File: config.mk
export PLATFORM = asap7
export DESIGN_NAME = counter_ud_ctrl_flat
export DESIGN_NICKNAME = d
export VERILOG_FILES = /design/src/rtl/counter_ud_ctrl_if.sv /design/src/rtl/counter_ud_ctrl.sv /design/src/flat_wrapper.sv
export SDC_FILE = /design/constraint.sdc
export NUM_CORES = 1
export LEC_CHECK = 0
export ABC_AREA = 0
export BUFFER_PORTS_ARGS = -buffer_cell BUFx2_ASAP7_75t_R
export CORE_ASPECT_RATIO = 0.9
export CORE_UTILIZATION = 46
export CORNER = BC
export DETAILED_ROUTE_END_ITERATION = 8
export GPL_TIMING_DRIVEN = 0
export PLACE_DENSITY = 0.79
export SLEW_MARGIN = 20
export SYNTH_ARGS = -nofsm -noshare
export SYNTH_HDL_FRONTEND = slang
export SYNTH_SLANG_ARGS = --single-unit
File: constraint.sdc
# times in ps, capacitances in fF
create_clock -name clk -period 224 [get_ports clk]
set_input_delay 33.6 -clock clk [delete_from_list [all_inputs] [get_ports clk]]
set_output_delay 33.6 -clock clk [all_outputs]
set_load 0.5 [all_outputs]
File: src/rtl/counter_ud_ctrl_if.sv
// ----------------------------------------------------------------------------
// counter_ud_ctrl_if
// Command/feedback bus between the sweep sequencer and the up/down counter.
//   load_en     : sequencer -> counter, load the counter from 'load'
//   load        : sequencer -> counter, value to load (WIDTH bits)
//   ud          : sequencer -> counter, count direction (1 = up)
//   count_in    : counter -> sequencer, current count (WIDTH bits)
//   rollover_in : counter -> sequencer, rollover flag
// Modports: master = sequencer side, slave = counter side.
// ----------------------------------------------------------------------------
interface counter_ud_ctrl_if #(
    parameter int WIDTH = 4
);
    logic             load_en;
    logic [WIDTH-1:0] load;
    logic             ud;
    logic [WIDTH-1:0] count_in;
    logic             rollover_in;

    modport master (
        output load_en,
        output load,
        output ud,
        input  count_in,
        input  rollover_in
    );

    modport slave (
        input  load_en,
        input  load,
        input  ud,
        output count_in,
        output rollover_in
    );
endinterface

File: src/rtl/counter_ud_ctrl.sv
// ----------------------------------------------------------------------------
// counter_ud_ctrl
// Sweep sequencer for the up/down counter. Loads a lower limit, counts up to
// an upper limit, then either finishes (one-shot) or bounces between limits.
// While idle it holds the counter by reloading the value it currently holds,
// because the counter has no enable.
//
// Ports:
//   clk, rstn            : clock (rising edge), synchronous active-low reset
//   start, stop, bounce  : sweep control (stop beats start)
//   lo_lim, hi_lim       : sweep limits, sampled on an accepted start
//   cnt (master)         : load_en/load/ud to counter, count_in/rollover_in back
//   busy                 : sweep in progress (LOAD, UP or DOWN)
//   done                 : one-cycle pulse at the end of a one-shot sweep
//   cfg_err              : one-cycle pulse when a start has lo_lim >= hi_lim
//   sweeps               : DOWN->UP turnarounds, saturating at 255
//   mismatch             : sticky feedback error
//
// Optional feature: define CUD_CTRL_CHECK_EN to compare the counter feedback
// against the tracked value every cycle; otherwise mismatch is tied low and
// the feedback ports are unused.
// ----------------------------------------------------------------------------
module counter_ud_ctrl #(
    parameter int WIDTH = 4
) (
    input  logic              clk,
    input  logic              rstn,
    input  logic              start,
    input  logic              stop,
    input  logic              bounce,
    input  logic [WIDTH-1:0]  lo_lim,
    input  logic [WIDTH-1:0]  hi_lim,
    counter_ud_ctrl_if.master cnt,
    output logic              busy,
    output logic              done,
    output logic              cfg_err,
    output logic [7:0]        sweeps,
    output logic              mismatch
);

    typedef enum logic [2:0] {
        ST_IDLE = 3'd0,
        ST_LOAD = 3'd1,
        ST_UP   = 3'd2,
        ST_DOWN = 3'd3,
        ST_DONE = 3'd4
    } state_t;

    state_t           state_r;
    state_t           state_nx_s;
    logic [WIDTH-1:0] exp_r;       // value the counter holds this cycle
    logic [WIDTH-1:0] exp_nx_s;
    logic [WIDTH-1:0] lo_r;
    logic [WIDTH-1:0] lo_nx_s;
    logic [WIDTH-1:0] hi_r;
    logic [WIDTH-1:0] hi_nx_s;
    logic             bounce_r;
    logic             bounce_nx_s;
    logic [7:0]       sweeps_nx_s;
    logic             accept_s;
    logic             cfg_err_nx_s;
    logic [WIDTH-1:0] exp_inc_s;
    logic [WIDTH-1:0] exp_dec_s;
    logic             load_en_nx_s;
    logic [WIDTH-1:0] load_nx_s;
    logic             ud_nx_s;
    logic             busy_nx_s;
    logic             done_nx_s;
    logic             mismatch_nx_s;

    assign exp_inc_s = exp_r + WIDTH'(1);
    assign exp_dec_s = exp_r - WIDTH'(1);

    // Next state and next internal registers; an abort still performs the
    // current state's counter action, only the transition is replaced.
    always_comb begin
        state_nx_s   = state_r;
        exp_nx_s     = exp_r;
        lo_nx_s      = lo_r;
        hi_nx_s      = hi_r;
        bounce_nx_s  = bounce_r;
        sweeps_nx_s  = sweeps;
        accept_s     = 1'b0;
        cfg_err_nx_s = 1'b0;
        case (state_r)
            ST_IDLE: begin
                if (start && !stop) begin
                    if (lo_lim < hi_lim) begin
                        accept_s    = 1'b1;
                        state_nx_s  = ST_LOAD;
                        lo_nx_s     = lo_lim;
                        hi_nx_s     = hi_lim;
                        bounce_nx_s = bounce;
                        sweeps_nx_s = 8'd0;
                    end else begin
                        cfg_err_nx_s = 1'b1;
                    end
                end else begin
                    state_nx_s = ST_IDLE;
                end
            end
            ST_LOAD: begin
                exp_nx_s = lo_r;
                if (stop) begin
                    state_nx_s = ST_IDLE;
                end else begin
                    state_nx_s = ST_UP;
                end
            end
            ST_UP: begin
                exp_nx_s = exp_inc_s;
                if (stop) begin
                    state_nx_s = ST_IDLE;
                end else if (exp_inc_s == hi_r) begin
                    if (bounce_r) begin
                        state_nx_s = ST_DOWN;
                    end else begin
                        state_nx_s = ST_DONE;
                    end
                end else begin
                    state_nx_s = ST_UP;
                end
            end
            ST_DOWN: begin
                exp_nx_s = exp_dec_s;
                if (stop) begin
                    state_nx_s = ST_IDLE;
                end else if (exp_dec_s == lo_r) begin
                    state_nx_s = ST_UP;
                    if (sweeps != 8'hFF) begin
                        sweeps_nx_s = sweeps + 8'd1;
                    end else begin
                        sweeps_nx_s = sweeps;
                    end
                end else begin
                    state_nx_s = ST_DOWN;
                end
            end
            ST_DONE: begin
                state_nx_s = ST_IDLE;
            end
            default: begin
                state_nx_s = ST_IDLE;
            end
        endcase
    end

    // Moore output decode of the next state so the outputs can be registered.
    always_comb begin
        load_en_nx_s = 1'b1;
        load_nx_s    = exp_nx_s;
        ud_nx_s      = 1'b1;
        busy_nx_s    = 1'b0;
        done_nx_s    = 1'b0;
        case (state_nx_s)
            ST_IDLE: begin
                load_en_nx_s = 1'b1;
            end
            ST_LOAD: begin
                load_nx_s = lo_nx_s;
                busy_nx_s = 1'b1;
            end
            ST_UP: begin
                load_en_nx_s = 1'b0;
                busy_nx_s    = 1'b1;
            end
            ST_DOWN: begin
                load_en_nx_s = 1'b0;
                ud_nx_s      = 1'b0;
                busy_nx_s    = 1'b1;
            end
            ST_DONE: begin
                done_nx_s = 1'b1;
            end
            default: begin
                load_en_nx_s = 1'b1;
            end
        endcase
    end

`ifdef CUD_CTRL_CHECK_EN
    logic fb_err_s;

    assign fb_err_s = (cnt.count_in != exp_r) || (cnt.rollover_in != (&exp_r));

    // Sticky feedback error; an accepted start re-arms the checker.
    always_comb begin
        if (accept_s) begin
            mismatch_nx_s = 1'b0;
        end else if (fb_err_s) begin
            mismatch_nx_s = 1'b1;
        end else begin
            mismatch_nx_s = mismatch;
        end
    end
`else
    logic unused_feedback_s;

    assign unused_feedback_s = ^{cnt.count_in, cnt.rollover_in};
    assign mismatch_nx_s     = 1'b0;
`endif

    // State, internal registers and registered outputs.
    always_ff @(posedge clk) begin
        if (!rstn) begin
            state_r     <= ST_IDLE;
            exp_r       <= {WIDTH{1'b0}};
            lo_r        <= {WIDTH{1'b0}};
            hi_r        <= {WIDTH{1'b0}};
            bounce_r    <= 1'b0;
            sweeps      <= 8'd0;
            mismatch    <= 1'b0;
            cnt.load_en <= 1'b1;
            cnt.load    <= {WIDTH{1'b0}};
            cnt.ud      <= 1'b1;
            busy        <= 1'b0;
            done        <= 1'b0;
            cfg_err     <= 1'b0;
        end else begin
            state_r     <= state_nx_s;
            exp_r       <= exp_nx_s;
            lo_r        <= lo_nx_s;
            hi_r        <= hi_nx_s;
            bounce_r    <= bounce_nx_s;
            sweeps      <= sweeps_nx_s;
            mismatch    <= mismatch_nx_s;
            cnt.load_en <= load_en_nx_s;
            cnt.load    <= load_nx_s;
            cnt.ud      <= ud_nx_s;
            busy        <= busy_nx_s;
            done        <= done_nx_s;
            cfg_err     <= cfg_err_nx_s;
        end
    end

endmodule
File: src/flat_wrapper.sv
// flat-port wrapper written by rule: the top's interface ports become plain ports
module counter_ud_ctrl_flat 
#(
    parameter int WIDTH = 4
)
  (clk, rstn, start, stop, bounce, lo_lim, hi_lim, busy, done, cfg_err, sweeps, mismatch, cnt_load_en, cnt_load, cnt_ud, cnt_count_in, cnt_rollover_in);
  counter_ud_ctrl_if #(.WIDTH(WIDTH)) cnt_i ();
  input  logic clk;
  input  logic rstn;
  input  logic start;
  input  logic stop;
  input  logic bounce;
  input  logic [WIDTH-1:0] lo_lim;
  input  logic [WIDTH-1:0] hi_lim;
  output logic busy;
  output logic done;
  output logic cfg_err;
  output logic [7:0] sweeps;
  output logic mismatch;
  output wire logic [$bits(cnt_i.load_en)-1:0] cnt_load_en;
  output wire logic [$bits(cnt_i.load)-1:0] cnt_load;
  output wire logic [$bits(cnt_i.ud)-1:0] cnt_ud;
  input wire logic [$bits(cnt_i.count_in)-1:0] cnt_count_in;
  input wire logic [$bits(cnt_i.rollover_in)-1:0] cnt_rollover_in;
  assign cnt_load_en = cnt_i.load_en;
  assign cnt_load = cnt_i.load;
  assign cnt_ud = cnt_i.ud;
  assign cnt_i.count_in = cnt_count_in;
  assign cnt_i.rollover_in = cnt_rollover_in;
  counter_ud_ctrl #(.WIDTH(WIDTH)) u_core (.clk(clk), .rstn(rstn), .start(start), .stop(stop), .bounce(bounce), .lo_lim(lo_lim), .hi_lim(hi_lim), .cnt(cnt_i), .busy(busy), .done(done), .cfg_err(cfg_err), .sweeps(sweeps), .mismatch(mismatch));
endmodule
==> impl.org, run 1 <==
** STA
- Worst-Margin Slew :: 56.2 ps
- Setup Total Neg Slack :: 0 ps
- Dividing the final minimum period by the clock period gives 98.1%.
- Final Hold Viols :: 0
- Tightest slew margin relative to the limit :: 82.4%
- PnR worst setup slack :: 4.22 ps
- Max-slew violation count :: 0
- The clock arrives with 2.72 ps of skew.
- Final critical-path required period :: 220 ps
- Max frequency :: 4.55 GHz
- Worst-case hold slack :: 15.4 ps
- Setup violations remaining at the end of the flow were counted as 0.

** Clock tree
- No sink is reached through more buffers than the 2 on the longest clock path.
- The H-tree was split into 2 levels.
- Number of clock sinks seen by CTS :: 32
- TritonCTS built the clock tree.
- CTS placed an instance of BUFx2 at the clock tree root.
- After clock tree synthesis, the flow added hold-fix buffers numbering 0.
- Register clock-pin slew on the reported worst setup and hold paths :: 23 ps
- For the worst-skew pair, the clock arrives at the later sink with an insertion delay of 38 ps.
- Number of buffers inserted during clock tree synthesis :: 5

** Synthesis
- For this run, the number of Yosys warnings is 1.
- Post-synthesis register bit count :: 32
- Summed over all instances, the cell type with the most area after synthesis is DFFHQNx1.
- Of all flip-flops after synthesis, the portion carrying an async set or reset was 0%.
- Sequential elements use 35.0% of the synthesized area.
- Synthesis produced 216 cells.
- Ranked by total cell area, the synthesized netlist is headed by DFFHQNx1, INVx1, OA211x2, AO21x1, AND3x1.
- Synthesis produced a netlist with a net count of 234.
- Share of the synthesized area in the top cell type :: 35.0%
- Counting instances in the post-synthesis netlist gives the leading cell types as INVx1, DFFHQNx1, AO21x1.
- Average cell area after synthesis :: 0.123 sq um
- In this run the cell area of the synthesized design comes to 26.7 sq um.
- Flip-flop cell with the highest count after synthesis :: DFFHQNx1
- The synthesized netlist contains 41 unique library cells.
- Most numerous cell in the Yosys netlist :: INVx1

** Min path
- The worst hold path was traced through 2 stages.
- Hold Path Sink :: u_core.hi_r[3]
- Classification of the worst-slack hold path :: in2reg
- Hold Startpoint :: hi_lim[3]

** Die
- Overall die width :: 10.0 microns
- Number of top-level pins :: 36
- The die covers 92.5 sq um.
- The floorplan step set the die height to 9.22 microns.
- Initial Utilization :: 47.5%
- The floorplan step defined a core boundary enclosing 56.1 sq um.
- Total number of placement rows :: 26

** Detailed routing
- Number of vias after detailed routing :: 2032
- Wire length per cell :: 1.66 microns
- DR top layer :: M5
- For this block, the routed nets add up to 524 microns of wire.
- Via-to-Cell Ratio :: 6.45
- First-pass detailed-route iteration total :: 3
- After the first detailed-routing iteration, the DRC count stood at 47.
- The detail route stage leaves a number of antenna-violating nets equal to 0.
- DRC :: 0
- WL M3 :: 253 microns
- Routed length on M2 :: 197 microns
- After detailed routing, the M4 layer carries 54 microns of wire.

** Setup path
- Data arrival time of the critical path :: 257 ps
- Category of the worst setup path launch point :: flip-flop
- Critical Path End Type :: flip-flop
- Tracing the worst setup path back leads to its startpoint at u_core.exp_r[2].
- Along the worst path, the maximum fanout reaches 9.
- Endpoint required time on the critical path :: 261 ps
- Number of cells on the worst reg-to-reg path :: 9
- Critical setup path kind :: reg2reg
- The setup check on the worst reg-to-reg path leaves a slack of 4 ps.
- Startpoint of the worst-slack reg-to-reg timing path :: u_core.exp_r[2]
- The endpoint identified for the worst register-to-register timing path is u_core.sweeps[6].

** Power
- Summed over all cells, the static leakage comes to 23.1 nW.
- The share of total power dissipated in combinational logic is 16.4%.
- Internal power contribution :: 0.330 mW
- Sw Ratio :: 26.1%
- Total power density per cell area :: 13900 mW/mm^2
- Across the VDD grid, the largest voltage drop is 2.53 mV.
- The clock network accounts for 32.5% of the total power.
- For this design the total switching power over the nets is 0.117 mW.
- After layout, the design draws a total of 0.446 mW.
- Portion of total power attributed to sequential cells :: 51.1%

** Global route
- Maximum number of pins on one net before global-route repair :: 11
- Summed over all layers, the global routing overflow is 0.
- Global-route usage over all layers :: 7.26%
- Vias in the first global route :: 1902
- First-pass GRT wire length :: 861 microns

** Layout
- For this run, the number of standard cells in the final layout without fillers is 315.
- Count of filler cells inserted in the layout :: 315
- Area occupied by multi-input gates :: 14.4 sq um
- Diode insertion count for antenna repair :: 0
- Cells with a size suffix above 1 make up 46.8% of the layout.
- Utilization after layout :: 57.0%
- FF+latch area :: 9.37 sq um
- Area overhead of the layout relative to synthesis :: 20.0%
- Final non-filler cell area :: 32.0 sq um
- Fin nets :: 280

** Place
- Final HPWL DP :: 396 microns
- OpenSTA, run right after detailed placement, puts the worst setup slack at -14.4 ps.
- Including well taps, the total number of placed cells is 297.
- Number of buffer cells added on primary ports :: 29
- In this run the cell area measured after placement is 30.3 sq um.
- Final weighted congestion of routability-driven global placement :: 0.518

** Run status
- The flow ran to the end, and the final reports show no timing, DRC or antenna violations.

** Run
- Max-cap violations in this run came to 0.
-- how the worst max path moves through the flow --
stage                     depth (start not counted)          endpoint  slack (ps)
final                                             9  u_core.sweeps[6]           4
after global routing                              8  u_core.sweeps[6]        -0.3
after CTS                                         7  u_core.sweeps[6]         0.3
after detailed placement                          8  u_core.sweeps[6]         -14
after global placement                            8  u_core.sweeps[6]         -11
after floorplan                                   8  u_core.sweeps[6]          -2
-- placed cells by master, fill, tap and decap left out, drive strengths merged --
cell type  count
AO21          15
OR2            3
AND4           6
NOR2           4
AO32           6
AND5           1
NAND2         11
MAJ            1
XNOR2          8
AO22           1
INV           38
OAI21          7
XOR2           2
OR4            2
AND2          10
DFFHQN        32
AO221          2
BUF           59
TIELO          1
OAI22          1
OA33           1
OA22           2
OA211         13
AOI22          1
NOR3           1
OA21           8
AND3          16
OR3           11
-- sequential cells by signal (all words and copies together), names as in the netlist --
signal	flops
u_core.cnt.ud	1
u_core.hi_r	4
u_core.busy	1
u_core.lo_r	4
u_core.sweeps	8
u_core.bounce_r	1
u_core.cfg_err	1
u_core.state_r	3
u_core.cnt.load_en	1
u_core.cnt.load	4
u_core.exp_r	4
-- what timing repair did --
action / 4_1_cts / 5_1_grt
setup buffers: 4 / 6
setup endpoints to repair: 7 / 5
pin swaps: 2 / 2
gates resized for setup: 2 / 2
-- worst max-delay path: stages (launching register included) --
cell and delay (ps):
DFFHQNx1 41, BUFx6f 16, XNOR2x1 20, AND3x1 20
OA211x2 23, OAI21x1 10, AO32x1 26, BUFx6f 16
AO21x1 19, AO32x2 27
-- logic make-up (layout without fill, tap and decap cells) --
| kind of cell | after synthesis | after routing | synth area share [%] |
|---|---|---|---|
| xor gates and xnor gates | 10 | 10 | 6.12 |
| buffers and inverters | 50 | 97 | 10.9 |
| AOI/OAI and AO/OA | 57 | 57 | 23.9 |
| adders and majority gates | 1 | 1 | 0.492 |
| and+or+nand+nor | 65 | 65 | 23.4 |
| other | 1 | 1 | 0.164 |
| DFF | 32 | 32 | 35.0 |
-- metal layers --
metal / track usage, % / vias up
M3: 14.2 / 124
M6: 0 / 0
M1: - / 826
M2: 15.8 / 1055
M7: 0 / -
M4: 2.58 / 27
M5: 2.72 / 0
-- final cells by class --
cell class	instances	share of cell area, %
multi-input combinational	133	44.9
sequential	32	29.3
timing repair buffer	39	9.34
inverter	37	5.10
tap	52	4.74
buffer	13	4.10
clock buffer	7	2.10
clock inverter	1	0.228
tie	1	0.137
-- power groups by stage --
| stage | Clock, mW | Combinational, mW | Sequential, mW |
|---|---|---|---|
| 2_1_floorplan | 0 | 0.0572 | 0.237 |
| 3_3_place_gp | 0 | 0.0710 | 0.237 |
| 3_5_place_dp | 0 | 0.0714 | 0.237 |
| 4_1_cts | 0.146 | 0.0720 | 0.228 |
| 5_1_grt | 0.153 | 0.0761 | 0.229 |
| 6_report | 0.145 | 0.0731 | 0.228 |
(Power assumes the default switching activity.)
==> run 2, diff against run 1 <==
PLACE_DENSITY = 0.77   (was 0.79)
clock period = 260 ps   (was 224 ps; I/O delays follow)
==> run 2 against run 1 <==
  * Clock power increased by 5%
  * Setup slack better by 18 ps
  * Highest routed layer unchanged
  * Fmax fell by 7.4%
  * Via count is 1.6% lower
  * Combinational power shrank 15%
  * First-iteration DRC count fell by 15%
  * Sequential share of layout area is 0.56 points higher
  * Sequential power down 14%
  * Power down 7.9%
  * Largest power group unchanged
  * Final area shrank 2.3%
==> impl.org, run 2 (same netlist as run 1, synthesis figures left out) <==
** Run status
- Result of the run :: completed

** Setup path
- Cell type with the highest occurrence count on the critical path :: OR4x1
- The buffering stage count on the worst path with inverters included was 1 (-1).
- Critical Path Max Stage Delay :: 52 ps (+11 ps)
- Crit path max fanout :: 9 (unchanged)
- Grouping stages by cell kind, the critical path spends the most delay in simple AND/OR/NAND/NOR gates.
- The endpoint required time on the critical path is 290 ps (+29 ps).
- The worst setup path is captured at a flip-flop.
- The critical path is of the reg2reg type.
- The critical path arrival is 268 ps (+11 ps).
- Traced cell by cell, the critical path runs through OR4x1 -> OR4x1 -> OA21x2 -> OAI21x1 -> AO32x1 -> BUFx6f -> AO21x1 -> AND3x2.
- STA classifies the critical path startpoint as a flip-flop.
- On the critical path, the stage with the largest delay is an instance of DFFHQNx1.

** Place
- The final HPWL from detailed placement is 394 microns (-0.45%).
- The area of placed instances came to 30.3 sq um (unchanged).
- Number of buffer cells added on primary ports :: 29 (unchanged)
- Final weighted congestion of routability-driven global placement :: 0.514 (-0.71%)

** Clock tree
- The total number of H-tree levels came to 2 (unchanged).
- Root buffer selected by CTS :: BUFx2
- Clock latency on the worst-skew pair :: 38 ps (about the same)
- The number of buffers inserted to repair setup after CTS was 0 (-4).
- Clock tree buffer depth :: 2 (unchanged)
- Register clock-pin slew on the reported worst setup and hold paths :: 24 ps (about the same)
- TritonCTS clock tree :: done
- Number of clock sinks seen by CTS :: 32 (unchanged)
- # hold bufs at CTS :: 0 (unchanged)
- Number of gates given a new drive strength after cts :: 0 (-2)
- The number of clock buffers inserted by TritonCTS was 5 (unchanged).

** Layout
- Leaving out fill and tap cells, the most frequent cell in the layout is BUFx2.
- From synthesis to final layout, the design area changed by 17.2%.
- The share of layout cells above drive strength 1 is 43.5% (-3.3 points).
- The design area was 31.2 sq um (-2.3%).
- Largest reg by FF count :: u_core.sweeps
- The final-stage net count is 270 (-3.6%).
- Diode insertion count for antenna repair :: 0 (unchanged)
- Count of filler cells inserted in the layout :: 308 (-2.2%)
- Most used cells in the layout excluding fill and tap cells :: BUFx2, INVx1, DFFHQNx1, AO21x1
- Number of flip-flops under the largest register name :: 8 (unchanged)

** Global route
- Maximum number of pins on one net before global-route repair :: 11 (unchanged)
- Vias in the first global route :: 1904 (+0.11%)
- First-pass GRT wire length :: 839 microns (-2.6%)
- Global-route usage over all layers :: 7.07% (-0.18 points)
- The final global-route overflow total is 0 (unchanged).

** STA
- The final clock skew is 3.26 ps (+0.541 ps).
- The count of endpoints failing hold in the final timing report was 0 (unchanged).
- The transition at the pin with the smallest max-transition slack is 59.1 ps (+2.91 ps).
- Setup Total Neg Slack :: 0 ps (unchanged)
- RSZ-0062 raised after global routing :: false
- The count of final setup violators was 0 (unchanged).
- Tightest slew margin relative to the limit :: 81.5% (-0.91 points)
- The tightest hold margin was 20.2 ps (+4.81 ps).
- Fraction of the cycle the final worst path needs :: 91.3% (-6.8 points)
- The maximum frequency from static timing analysis came to 4.21 GHz (-7.4%).
- Max-slew violation count :: 0 (unchanged)
- The shortest clock period the worst path allows after layout was 237 ps (+17.6 ps).

** Die
- The die width is 10.0 microns (unchanged).
- The number of primary I/O pins is 36 (unchanged).
- Initial Utilization :: 47.5% (unchanged)
- The die span in y was 9.22 microns (unchanged).
- Die area :: 92.5 sq um (unchanged)
- The standard-cell row count came to 26 (unchanged).
- Floorplan Core Area :: 56.1 sq um (unchanged)

** Detailed routing
- Violation count after the first detailed-routing iteration :: 40 (-15%)
- DRC :: 0 (unchanged)
- The via count is 1999 (-1.6%).
- Routed length on M2 :: 212 microns (+7.6%)
- The number of vias per cell is 6.55 (+1.6%).
- First-pass detailed-route iteration total :: 4 (+1)
- The number of routed nets with antenna violations was 0 (unchanged).
- The total length of routed M3 wires came to 233 microns (-7.9%).
- M4 wire length :: 43 microns (-20%)
- The per-cell routed wire length is 1.67 microns (+0.32%).
- Aggregate routed wire length :: 509 microns (-2.9%)

** Power
- Total power density per cell area :: 13100 mW/mm^2 (-5.7%)
- Maximum resistive drop on vdd :: 2.61 mV (+3.2%)
- Leakage dissipation :: 21.5 nW (-6.7%)

** Min path
- The tightest min-delay check is of the in2reg type.

** Run
- Number of max-capacitance violations reported :: 0 (unchanged)
==> run 2: cell count changes in the layout (fill, tap and decap cells not counted), sizes merged <==
cell and delta:
INV -1, BUF -9
==> run 2: final timing paths <==
path	depth (start not counted)	startpoint	endpoint	slack, ps
setup / recovery	8	u_core.sweeps[0]	u_core.sweeps[5]	23
hold / removal	2	hi_lim[2]	u_core.hi_r[2]	20
setup reg to reg	8	u_core.sweeps[0]	u_core.sweeps[5]	23
hold reg to reg	1	u_core.bounce_r	u_core.state_r[2]	46
==> run 2: per-stage QoR <==
stage | power (mW) | instances | util [%] | setup slack (ps)
after floorplan | 0.253 | 216 | - | 32.1
after global placement | 0.266 | 297 | 54.0 | 22.2
after detailed placement | 0.266 | 297 | 54.0 | 21.0
after CTS | 0.413 | 305 | 55.7 | 23.4
after global routing | 0.421 | 305 | 55.7 | 16.4
final | 0.411 | 305 | 55.7 | 22.6
==> run 2: metal layers <==
layer  GRT usage [%]  share of wire [%]  vias up
M7                 0                  0        -
M2              16.4                 42     1059
M6                 0                  0        0
M5              2.40                3.7        0
M1                 -                  -      805
M3              13.2                 46      111
M4              2.63                8.4       24
==> run 2: layout make-up <==
cell class	instances	area (sq um)	area share (%)
flip-flops and latches	32	9.33	29.9
repair buffers	29	2.11	6.77
multi-input cells	133	14.4	46.0
tie cells	1	0.0437	0.140
plain buffers	13	1.28	4.11
well taps	52	1.52	4.85
inverters	37	1.63	5.23
clock buffers	8	0.948	3.03
==> run 2: worst register-to-register path, stage by stage, from the launching register on <==
cell	delay, ps
DFFHQNx1	52
OR4x1	42
OR4x1	34
OA21x2	21
OAI21x1	7
AO32x1	21
BUFx6f	16
AO21x1	16
AND3x2	21
==> run 2: where the power goes <==
| part | leakage [nW] | switching [mW] | total (mW) | internal, mW |
|---|---|---|---|---|
| Sequential | 5.18 | 0.00449 | 0.197 | 0.192 |
| Combinational | 15.6 | 0.0296 | 0.0619 | 0.0323 |
| Clock | 0.761 | 0.0654 | 0.152 | 0.0867 |
==> run 3, diff against run 2 <==
ABC_AREA = 1   (was 0)
PLACE_DENSITY = 0.76   (was 0.77)
==> run 3 against run 2 <==
  * Fmax grew 13%
  * Final area grew 18%
  * Cell count grew 18%
  * Wire length grew 8.4%
  * Setup slack gained 28 ps
  * Synthesized cell count grew 23%
  * Non-clock buffer count shrank 2
  * Critical path type unchanged
==> impl.org, run 3 <==
** Clock tree
- Clock latency on the worst-skew pair :: 38 ps (about the same)
- TritonCTS built the clock tree.
- The CTS sink count was 32 (unchanged).
- The number of clock buffers inserted by TritonCTS was 5 (unchanged).
- Number of H-tree levels :: 2 (unchanged)
- The number of buffers between clock root and the deepest sink was 2 (unchanged).
- CTS placed an instance of BUFx2 at the clock tree root.
- The clock-pin slew reported for the worst setup and hold paths after clock tree synthesis is 23 ps (about the same).
- The quantity of gates resized following cts was 0 (unchanged).
- Post-CTS setup buffer count :: 0 (unchanged)
- The hold-fix buffer count after cts is 0 (unchanged).

** STA
- Max-slew violation count :: 0 (unchanged)
- Worst-Margin Slew :: 58.4 ps (-0.699 ps)
- The count of endpoints failing hold in the final timing report was 0 (unchanged).
- The maximum frequency from static timing analysis was 4.77 GHz (+13%).
- PnR worst setup slack :: 50.5 ps (+27.9 ps)
- Post-route clock skew :: 2.99 ps (-0.275 ps)
- Fraction of the cycle the final worst path needs :: 80.6% (-11 points)
- Setup repair after global routing left no endpoint under its margin.
- The setup TNS after final layout came to 0 ps (unchanged).
- Final critical-path required period :: 209 ps (-27.9 ps)
- Setup Viol. Count Final :: 0 (unchanged)
- The worst-case headroom to the max-slew limit came to 81.8% (+0.22 points).

** Place
- The post-place setup slack came to 47.5 ps (+26.4 ps).
- The number of placed cells counting well taps is 351 (+18%).
- Cell Area, Placed :: 35.8 sq um (+18%)
- The weighted congestion at the end of routability-driven global placement is 0.527 (+2.5%).
- The final HPWL from detailed placement came to 433 microns (+9.8%).
- Number of buffer cells added on primary ports :: 28 (-3.4%)

** Power
- Internal power contribution :: 0.310 mW (-0.55%)
- The switching share of power came to 26.8% (+2.6 points).
- The total net switching power was 0.114 mW (+14%).
- The leakage power was 23.7 nW (+10%).
- Combinational share of power :: 17.3% (+2.2 points)
- The register share of total power is 46.7% (-1.2 points).
- Proportion of power drawn by the clock network :: 36.0% (-1.0 points)
- Total power density per cell area :: 11500 mW/mm^2 (-12%)
- The worst supply voltage drop on vdd is 2.40 mV (-8.0%).

** Setup path
- Category of the worst setup path launch point :: flip-flop
- The critical path arrival was 236 ps (-32 ps).
- Endpoint required time on the critical path :: 286 ps (-4 ps)
- Number of cells on the worst reg-to-reg path :: 9 (+1)
- Family of cells with the greatest summed delay on the critical path :: simple AND/OR/NAND/NOR gates
- Buffers plus inverters on the worst setup path :: 1 (unchanged)
- Crit path max fanout :: 8 (-1)
- The critical path goes through NOR2x1 -> NAND3x1 -> NOR2x1 -> NAND3x1 -> NOR2x1 -> OAI21x1 -> BUFx6f -> NAND3x1 -> AOI21x1.
- Critical Path End Type :: flip-flop
- Critical Path Max Stage Delay :: 50 ps (-2 ps)
- The total number of cells along the worst setup path was 9 (+1).
- Cell at the slowest stage of the critical path :: DFFHQNx1
- Critical setup path kind :: reg2reg

** Die
- Total number of placement rows :: 29 (+12%)
- The effective utilization at floorplan is 46.8% (-0.70 points).
- Floorplan Core Area :: 68.5 sq um (+22%)
- Die Y-Extent :: 9.92 microns (+7.6%)
- The number of primary I/O pins was 36 (unchanged).
- Die area :: 107 sq um (+16%)
- The die width was 10.8 microns (+7.8%).

** Layout
- The flip-flop count of the largest register, all copies and words added is 8 (unchanged).
- The design area came to 36.8 sq um (+18%).
- The share of layout cells above drive strength 1 is 29.2% (-14 points).
- Leaving out fill and tap cells, the most frequent cells in the layout are BUFx2, INVx1, DFFHQNx1, NAND2x1, OAI21x1.
- Most frequent standard cell in the layout excluding fill and tap cells :: BUFx2
- The number of antenna cells inserted is 0 (unchanged).
- The area growth from synthesis to layout is 14.6%.
- Fin nets :: 318 (+18%)
- Largest reg by FF count :: u_core.sweeps
- Final cell count without fillers :: 359 (+18%)

** Synthesis
- The mean instance size in the synthesized netlist came to 0.121 sq um (-2.0%).
- In the synthesized netlist the dominant register cell turns out to be DFFHQNx1.
- The top-area cell type share of the netlist area was 29.1% (-5.9 points).
- Post-synthesis instance area :: 32.1 sq um (+20%)
- Most numerous cell in the Yosys netlist :: INVx1
- Synth Warn # :: 1 (unchanged)
- The commonest cells after synthesis are INVx1, DFFHQNx1, NAND2x1.
- The async set or reset register ratio after synthesis is 0% (unchanged).
- The count of mapped cells out of synthesis came to 265 (+23%).
- The net count of the mapped netlist came to 283 (+21%).
- Share of synthesized area occupied by flip-flops and latches :: 29.1% (-5.9 points)
- Post-synthesis register bit count :: 32 (unchanged)
- By area the synthesized netlist is led by DFFHQNx1, OAI21x1, NAND2x1, AOI21x1, NAND3x1.
- DFFHQNx1 takes more of the synthesized area than any other cell.
- The number of distinct standard cells referenced by the synthesized netlist came to 28 (-32%).

** Detailed routing
- The post-route DRC violation count came to 0 (unchanged).
- Aggregate routed wire length :: 552 microns (+8.4%)
- Routed length on M2 :: 219 microns (+3.3%)
- The per-cell routed wire length was 1.54 microns (-7.9%).
- Via-to-Cell Ratio :: 5.94 (-9.4%)
- Number of vias after detailed routing :: 2132 (+6.7%)
- WL M3 :: 273 microns (+17%)
- The iteration count of the initial detailed-routing pass is 4 (unchanged).
- The routed length on M4 came to 40 microns (-7.0%).
- The violation count after the first detailed-route iteration came to 23 (-43%).
- Antenna viol nets, final :: 0 (unchanged)

** Global route
- First-pass GRT wire length :: 900 microns (+7.3%)
- The total global-route track usage was 6.60% (-0.47 points).
- The largest net degree at the start of global routing is 11 (unchanged).
- Overflow after GRT :: 0 (unchanged)
- The via count of the first global-routing pass was 2058 (+8.1%).

** Min path
- The tightest min-delay check is of the in2reg type.
- The depth of the worst hold-timing path is 2 (unchanged).

** Run status
- The run finished with clean final reports.

** Run
- The max-capacitance violation count was 0 (unchanged).
run 3: kinds of logic after synthesis:
logic type               count (synthesis)  synth area share (%)
AO/OA/AOI/OAI                           69                  24.0
XOR/XNOR                                14                  7.05
adder cells (fa/ha/maj)                  2                 0.818
buffers and inverters                   60                  10.5
flip-flops                              32                  29.1
other                                    1                 0.136
AND/OR/NAND/NOR                         87                  28.4
run 3: routing by layer:
| metal | track usage, % | part of all wire, % |
|---|---|---|
| M2 | 15.1 | 40 |
| M3 | 12.9 | 49 |
| M4 | 2.22 | 7.2 |
| M5 | 1.97 | 3.3 |
| M6 | 0 | 0 |
| M7 | 0 | 0 |
run 3: worst register-to-register path: cells and delay by family (launching register included):
| kind | cells | stage delay, ps |
|---|---|---|
| compound gates | 2 | 22 |
| buf+inv | 1 | 19 |
| flops | 1 | 50 |
| simple gates | 6 | 108 |
run 3: worst paths after layout:
| check | start | endpoint | slack (ps) |
|---|---|---|---|
| setup / recovery | u_core.sweeps[0] | u_core.sweeps[1] | 51 |
| hold / removal | bounce | u_core.bounce_r | 14 |
| setup reg to reg | u_core.sweeps[0] | u_core.sweeps[1] | 51 |
| hold reg to reg | u_core.hi_r[1] | u_core.hi_r[1] | 41 |
run 3: per-stage QoR:
stage	util [%]	hold slack [ps]	power, mW
5_1_grt	53.7	11.9	0.434
3_3_place_gp	52.3	40.1	0.278
6_report	53.7	13.6	0.423
2_1_floorplan	-	38.9	0.266
3_5_place_dp	52.3	40.4	0.279
4_1_cts	53.7	13.0	0.425
run 3: final cells by class:
type | instances | area, sq um
clock buffers | 8 | 0.948
multi-input cells | 172 | 19.3
well taps | 58 | 1.69
tie cells | 1 | 0.0437
plain buffers | 12 | 1.17
inverters | 48 | 2.22
flip-flops and latches | 32 | 9.33
repair buffers | 28 | 2.04
fillers | 356 | 31.7
run 3: power by group through the flow:
stage	registers (mW)	clock network (mW)	logic (mW)
floorplan	0.205	0	0.0615
global placement	0.205	0	0.0729
detailed placement	0.205	0	0.0735
CTS	0.198	0.154	0.0737
global route	0.198	0.159	0.0768
finish	0.198	0.152	0.0733
